### config.mk
export PLATFORM = asap7
export DESIGN_NAME = bram_row_fetch
export DESIGN_NICKNAME = d
export VERILOG_FILES = /design/src/rtl/bram_row_fetch.sv
export SDC_FILE = /design/constraint.sdc
export NUM_CORES = 2
export LEC_CHECK = 0
export ABC_AREA = 1
export BUFFER_PORTS_ARGS = -buffer_cell BUFx2_ASAP7_75t_R
export CORE_AREA = 3 3 37.3 37.5
export CORNER = TC
export CTS_CLUSTER_DIAMETER = 50
export DETAILED_ROUTE_END_ITERATION = 8
export DIE_AREA = 0 0 40.3 40.5
export GPL_TIMING_DRIVEN = 0
export HOLD_SLACK_MARGIN = 6.0
export PLACE_DENSITY = 0.84
export SYNTH_ARGS = -nofsm -noshare
export SYNTH_HDL_FRONTEND = slang
export SYNTH_SLANG_ARGS = --single-unit
### constraint.sdc
# times in ps, capacitances in fF
create_clock -name i_clk -period 350 [get_ports i_clk]
set_input_delay 35 -clock i_clk [delete_from_list [all_inputs] [get_ports i_clk]]
set_output_delay 35 -clock i_clk [all_outputs]
set_load 0.5 [all_outputs]
### src/rtl/bram_row_fetch.sv
// Fetches one 512-bit bitmap row as 16 sequential 32-bit BRAM reads over a
// trig/done handshake, then presents it MSB-word-first with a one-cycle valid pulse.
module bram_row_fetch #(
  parameter int unsigned TIMEOUT_CYC = 32
) (
  input  logic         i_clk,
  input  logic         i_rstn,
  input  logic         i_start,
  input  logic [8:0]   i_row_idx,
  output logic         o_busy,
  output logic [511:0] o_row_data,
  output logic         o_row_valid,
  output logic         o_err_timeout,
  output logic [12:0]  o_bram_addr,
  output logic         o_bram_trig,
  input  logic [31:0]  i_bram_data,
  input  logic         i_bram_done
);

  localparam logic [7:0] LP_TO_LAST = 8'(TIMEOUT_CYC - 1);

  typedef enum logic [1:0] {S_IDLE, S_REQ, S_GAP, S_DONE} state_t;

  state_t         r_state, w_state_nxt;
  logic [8:0]     r_row_q,     w_row_q_nxt;
  logic [3:0]     r_word_cnt,  w_word_cnt_nxt;
  logic [7:0]     r_to_cnt,    w_to_cnt_nxt;
  logic [511:0]   r_row_sr,    w_row_sr_nxt;
  logic [511:0]   r_row_data,  w_row_data_nxt;
  logic           r_busy,      w_busy_nxt;
  logic           r_valid,     w_valid_nxt;
  logic           r_err,       w_err_nxt;
  logic           r_trig,      w_trig_nxt;
  logic           w_to_hit;
  logic           w_last_word;

  assign w_to_hit    = (r_to_cnt == LP_TO_LAST);
  assign w_last_word = (r_word_cnt == 4'd15);

  always_ff @(posedge i_clk or negedge i_rstn) begin
    if (!i_rstn) r_state <= S_IDLE;
    else         r_state <= w_state_nxt;
  end

  always_comb begin
    w_state_nxt = S_IDLE;
    case (r_state)
      S_IDLE: w_state_nxt = i_start ? S_REQ : S_IDLE;
      S_REQ:  begin
        if (i_bram_done)   w_state_nxt = S_GAP;
        else if (w_to_hit) w_state_nxt = S_IDLE;
        else               w_state_nxt = S_REQ;
      end
      S_GAP:  w_state_nxt = w_last_word ? S_IDLE : S_REQ;
      default: w_state_nxt = S_IDLE;  // S_DONE is never entered
    endcase
  end

  // Next values for every registered output and datapath register.
  always_comb begin
    w_row_q_nxt    = r_row_q;
    w_word_cnt_nxt = r_word_cnt;
    w_to_cnt_nxt   = r_to_cnt;
    w_row_sr_nxt   = r_row_sr;
    w_row_data_nxt = r_row_data;
    w_busy_nxt     = r_busy;
    w_valid_nxt    = 1'b0;
    w_err_nxt      = r_err;
    w_trig_nxt     = r_trig;
    case (r_state)
      S_IDLE: begin
        if (i_start) begin
          w_row_q_nxt    = i_row_idx;
          w_word_cnt_nxt = 4'd0;
          w_to_cnt_nxt   = 8'd0;
          w_err_nxt      = 1'b0;
          w_busy_nxt     = 1'b1;
          w_trig_nxt     = 1'b1;
        end
      end
      S_REQ: begin
        if (i_bram_done) begin
          w_row_sr_nxt = {r_row_sr[479:0], i_bram_data};
          w_trig_nxt   = 1'b0;
        end else if (w_to_hit) begin
          w_trig_nxt = 1'b0;
          w_err_nxt  = 1'b1;
          w_busy_nxt = 1'b0;
        end else begin
          w_to_cnt_nxt = r_to_cnt + 8'd1;
        end
      end
      S_GAP: begin
        if (w_last_word) begin
          w_row_data_nxt = r_row_sr;
          w_valid_nxt    = 1'b1;
          w_busy_nxt     = 1'b0;
        end else begin
          w_word_cnt_nxt = r_word_cnt + 4'd1;
          w_to_cnt_nxt   = 8'd0;
          w_trig_nxt     = 1'b1;
        end
      end
      default: begin
        w_trig_nxt = 1'b0;
        w_busy_nxt = 1'b0;
      end
    endcase
  end

  always_ff @(posedge i_clk or negedge i_rstn) begin
    if (!i_rstn) begin
      r_row_q    <= '0;
      r_word_cnt <= '0;
      r_to_cnt   <= '0;
      r_row_sr   <= '0;
      r_row_data <= '0;
      r_busy     <= 1'b0;
      r_valid    <= 1'b0;
      r_err      <= 1'b0;
      r_trig     <= 1'b0;
    end else begin
      r_row_q    <= w_row_q_nxt;
      r_word_cnt <= w_word_cnt_nxt;
      r_to_cnt   <= w_to_cnt_nxt;
      r_row_sr   <= w_row_sr_nxt;
      r_row_data <= w_row_data_nxt;
      r_busy     <= w_busy_nxt;
      r_valid    <= w_valid_nxt;
      r_err      <= w_err_nxt;
      r_trig     <= w_trig_nxt;
    end
  end

  assign o_busy        = r_busy;
  assign o_row_data    = r_row_data;
  assign o_row_valid   = r_valid;
  assign o_err_timeout = r_err;
  assign o_bram_addr   = {r_row_q, r_word_cnt};
  assign o_bram_trig   = r_trig;

endmodule
## Yosys cells after proc, flatten, opt, wreduce, memory -nomap -nowiden

Index checks and enable logic that the tools add are counted.

| word-level totals | value |
|---|---|
| bits in registers | 1,051 |
| input bits | 45 |

| cells by class | value |
|---|---|
| $add $sub $neg | 2 |
| eq/ne operators | 11 |
| mux-type cells | 27 |
| reductions and logical operators | 12 |

Operators by type and width:

| kind | number |
|---|---|
| 8-bit two-way mux | 4 |
| 8-bit case mux with 3 select lines | 1 |
| 1-bit two-way mux | 14 |
| 2-bit != test, second input constant | 6 |
| 8-bit by 1-bit adder with 8-bit output, second input constant | 1 |
| 8-bit by 5-bit equality test with 1-bit output, second input constant | 1 |
| 4-bit two-way mux | 2 |
| 4-bit case mux with 2 select lines | 1 |
| 4-bit AND reduction | 2 |
| 1-bit case mux with 3 select lines | 2 |
| 2-bit case mux with 3 select lines | 1 |
| 2-bit AND reduction | 3 |
| 3-bit AND reduction | 2 |
| 5-bit AND reduction | 1 |
| 4-bit by 1-bit adder with 4-bit output, second input constant | 1 |
| 4-bit equality test, second input constant | 1 |
| 2-bit nonzero test | 2 |
| 3-bit != test, second input constant | 1 |
| 3-bit nonzero test | 1 |
| 2-bit by 1-bit equality test with 1-bit output, second input constant | 1 |
| 2-bit equality test, second input constant | 1 |
| 2-bit zero test | 1 |
| 2-bit two-way mux | 1 |
| 1-bit case mux with 2 select lines | 1 |

## Logic depth before layout (Yosys ltp)

| logic depth | value |
|---|---|
| depth after elaboration | 4 |
| mapped depth | 8 |
| mapped depth without buffers | 8 |

## Least setup slack after synthesis

No wires, ideal clock.

| timing | value |
|---|---|
| kind | register to register |
| start | register r_state[1] |
| end | register r_row_sr[389] |
| arrival | 256.5 ps |
| required time | 330.8 ps |
| slack | 74.3 ps |
| stages on the path, launching flop included | 8 |
| buffers on the path | 3 |
| cell sequence | DFFASRHQNx1 -> INVx2 -> NOR2x2 -> NAND2x2 -> BUFx3 -> BUFx2 -> BUFx2 -> AO21x1 |

| between the ends | value |
|---|---|
| cells in the longest elaborated chain, start to end | 2 |

RTL lines:

| element | RTL line | RTL |
|---|---|---|
| start: declaration | 24 | `state_t r_state, w_state_nxt;` |
| start signal: assignment | 42 | `else r_state <= w_state_nxt;` |
| 2-bit by 1-bit equality test with 1-bit output | 70 | `case (r_state)` |
| 2-bit AND reduction (no line) | n/a |  |
| end signal: assignment | 126 | `r_row_sr <= w_row_sr_nxt;` |
| end: declaration | 28 | `logic [511:0] r_row_sr, w_row_sr_nxt;` |

Every way passes these cells.
A chain may end at the register's enable or synchronous reset.

==> metrics <==
failing checks=max-slew violations, negative setup slack; Remaining DRCs=0; Slew HR=-0.1445; WS Path Type=in -> async; Final WS setup=-46.32 ps; Synth cell types=24; Std-Cell Rows=~130; RSZ-0062 raised after global routing=false; Clock Latency Late Sink=between 100 and 150 ps; Sink Count=between 1000 and 1500; outcome=complete, but fails checks; Reg power frac=0.447; Hold Crit Class=in -> reg; Mapped Area=652.8 µm²; period utilization=1.132; Final nets=between 6000 and 7000; ANT cells=0; NetSw=3.184 mW; Seq cells post-synth=between 1000 and 1500; DP HPWL=12990 µm; Synth Warn #=1; crit path time final=a little under 400 ps; crit start category=primary input; Mean Syn Cell Area=~0.15 µm²; vias in the first global route=about 41000; GRT overflow=0; Switching Fraction=0.3656; number of buffers added on ports=roughly 570; DRT Pass-1 Iters=4; GPL Wtd Cong=0.5974; Worst setup EP type=asynchronous set/reset pin; gr usage total=0.1201; P per Cell Area=10990 nW/µm²; ratio of cells with drive above 1 in the final layout=0.1760; CP max FO=approximately 110; sequential area share after synthesis=0.6103; CTS tree=built; Die ar.=1632 µm²; maximum VDD drop=~6.3 mV; fin. max-slew vios=between 50 and 60; LEAKAGE=between 500 and 600 nW; core outline area=about 1200 µm²; fill cell count=approximately 5500; FMAX=approximately 2.5 GHz; ANT nets after route=0; Die W=just over 40 µm; Routed Wire Length=about 17000 µm; Final Hold Viols=0; initial core utilization=0.5605; DRT iter0 DRCs=between 1000 and 1500; Syn-to-layout area delta=21.35%; via count=45580; CTS root buf=BUFx8; Worst Skew=between 10 and 15 ps; DR WL M3=roughly 8500 µm; routed length on M4=approximately 3000 µm; dpl ws=approximately 9.9 ps; Synth Instances=~4500; global-route wire length before repair=between 20000 and 25000 µm; Routed M2 length=between 4000 and 5000 µm; Die Ht=just over 40 µm; H-tree levels=2; average wire per standard cell=2.500 µm; Via density=roughly 6.8; Least-Margin Pin Slew=between 300 and 400 ps; largest net degree at the start of global routing=approximately 110; clock-pin slew on the worst setup and hold paths=roughly 21 ps; clock power share=0.292; # Max-Cap Violations=0; CP Data Required Time=about 480 ps; clock buffer depth=3; IO Count=approximately 570; Final Instance Count excl. Fillers=between 6000 and 7000; CTS Buf Count=54; Placed Cells=6437; Setup Viol. Count Final=86; arrival time at the worst endpoint=around 530 ps; combinational fraction of design power=0.262; Internal Dissipation=roughly 5.5 mW
power by group through the flow:
stage / sequential (mW) / combinational [mW] / clock (mW)
final: 3.89 / 2.28 / 2.54
after global routing: 3.92 / 2.39 / 2.64
after CTS: 3.89 / 2.24 / 2.53
after detailed placement: 3.95 / 2.16 / 0
after global placement: 3.98 / 2.10 / 0
after floorplan: 3.83 / 1.78 / 0
metal layers:
metal | share of wire | vias to the layer above | GRT usage
M7 | 0 | - | 0
M6 | 0.00036 | 0 | 0
M5 | 0.034 | 6 | 0.02540
M4 | 0.18 | 434 | 0.05393
M3 | 0.50 | 4181 | 0.2542
M2 | 0.29 | 24930 | 0.2539
M1 | - | 16020 | -
stage by stage:
| stage | util | cell area (µm²) | power, mW | hold WS, ps | setup TNS, ps |
|---|---|---|---|---|---|
| after floorplan | - | 698.8 | 5.610 | 13.84 | 0 |
| after global placement | 0.6437 | 749.7 | 6.079 | 57.37 | -1604920 |
| after detailed placement | 0.6483 | 755.1 | 6.105 | 58.60 | 0 |
| after CTS | 0.6798 | 791.7 | 8.661 | 8.929 | 0 |
| after global routing | 0.6802 | 792.2 | 8.942 | 12.21 | 0 |
| final | 0.6802 | 792.2 | 8.710 | 17.32 | -2715 |
registers in the layout, indices dropped and copies added (netlist names):
signal         flops
r_row_sr         512
o_busy             1
o_bram_trig        1
r_state            2
r_word_cnt         4
o_row_data       512
o_row_valid        1
o_err_timeout      1
r_to_cnt           8
r_row_q            9
worst max-delay path: stages:
cell and delay, ps:
BUFx2 13, BUFx2 17, BUFx8 21, BUFx2 21, BUFx24 27, BUFx24 30
BUFx24 58, BUFx24 67
cells in the mapped netlist, drive strengths merged:
| library cell | number | area share |
|---|---|---|
| INV | 1058 | 0.071 |
| DFFASRHQN | 1051 | 0.61 |
| AO21 | 1036 | 0.14 |
| NOR2 | 1017 | 0.14 |
| BUF | 233 | 0.029 |
| AND3 | 40 | 0.0054 |
| NAND2 | 15 | 0.0023 |
| AOI21 | 13 | 0.0023 |
| NAND3 | 5 | 0.0014 |
| OAI21 | 5 | 0.00089 |
| OA21 | 3 | 0.00047 |
| XOR2 | 3 | 0.00074 |
| AND2 | 2 | 0.00027 |
| AO32 | 2 | 0.00036 |
| NOR3 | 1 | 0.00025 |
| OR3 | 1 | 0.00013 |
| TIEHI | 1 | 0.000067 |
repair_timing:
action / CTS / global route
setup endpoints to repair: 44 / 140
hold buffers: 182 / 0
pin swaps: 0 / 1
setup buffers: 1 / 4
endpoints found under the hold margin: 323 / 0
logic make-up (layout without fill, tap and decap cells):
logic type                count (synthesis)  in the layout  share of synthesized area
buffers and inverters                  1291           2164                    0.09979
and+or+nand+nor                        1081           1081                     0.1463
AOI/OAI and AO/OA                      1059           1059                     0.1429
DFF                                    1051           1051                     0.6103
xor gates and xnor gates                  3              3                  0.0007370
other                                     1           1051                 0.00006700
final timing paths:
check	slack (ps)	from	depth (start not counted)	end
min in group asynchronous	26	i_rstn	6	o_row_data[401]
max	-46	i_rstn	8	o_row_data[154]
min	17	i_start	7	o_bram_trig
max in group i_clk	13	r_word_cnt[0]	8	o_row_data[340]
min reg2reg	59	o_err_timeout	1	o_err_timeout
max reg2reg	13	r_word_cnt[0]	8	o_row_data[340]
final cells by class:
class | instances | area (µm²) | area share
clock inverters | 20 | 1.706 | 0.002153
flip-flops and latches | 1051 | 398.4 | 0.5029
well taps | 316 | 9.215 | 0.01163
repair buffers | 772 | 60.99 | 0.07699
multi-input cells | 2143 | 189.2 | 0.2389
plain buffers | 233 | 18.82 | 0.02376
clock buffers | 81 | 21.46 | 0.02709
tie cells | 1051 | 45.97 | 0.05803
inverters | 1058 | 46.38 | 0.05855
cells in the final DEF (no fill, tap or decap), drive strengths merged:
master,Yosys,routed
DFFASRHQN,1051,1051
AO21,1036,1036
NOR2,1017,1017
INV,1058,1078
XOR2,3,3
TIEHI,1,1051
OA21,3,3
AND3,40,40
AOI21,13,13
OAI21,5,5
AO32,2,2
OR3,1,1
NAND2,15,15
AND2,2,2
BUF,233,1086
NOR3,1,1
NAND3,5,5
(Power assumes the default switching activity.)
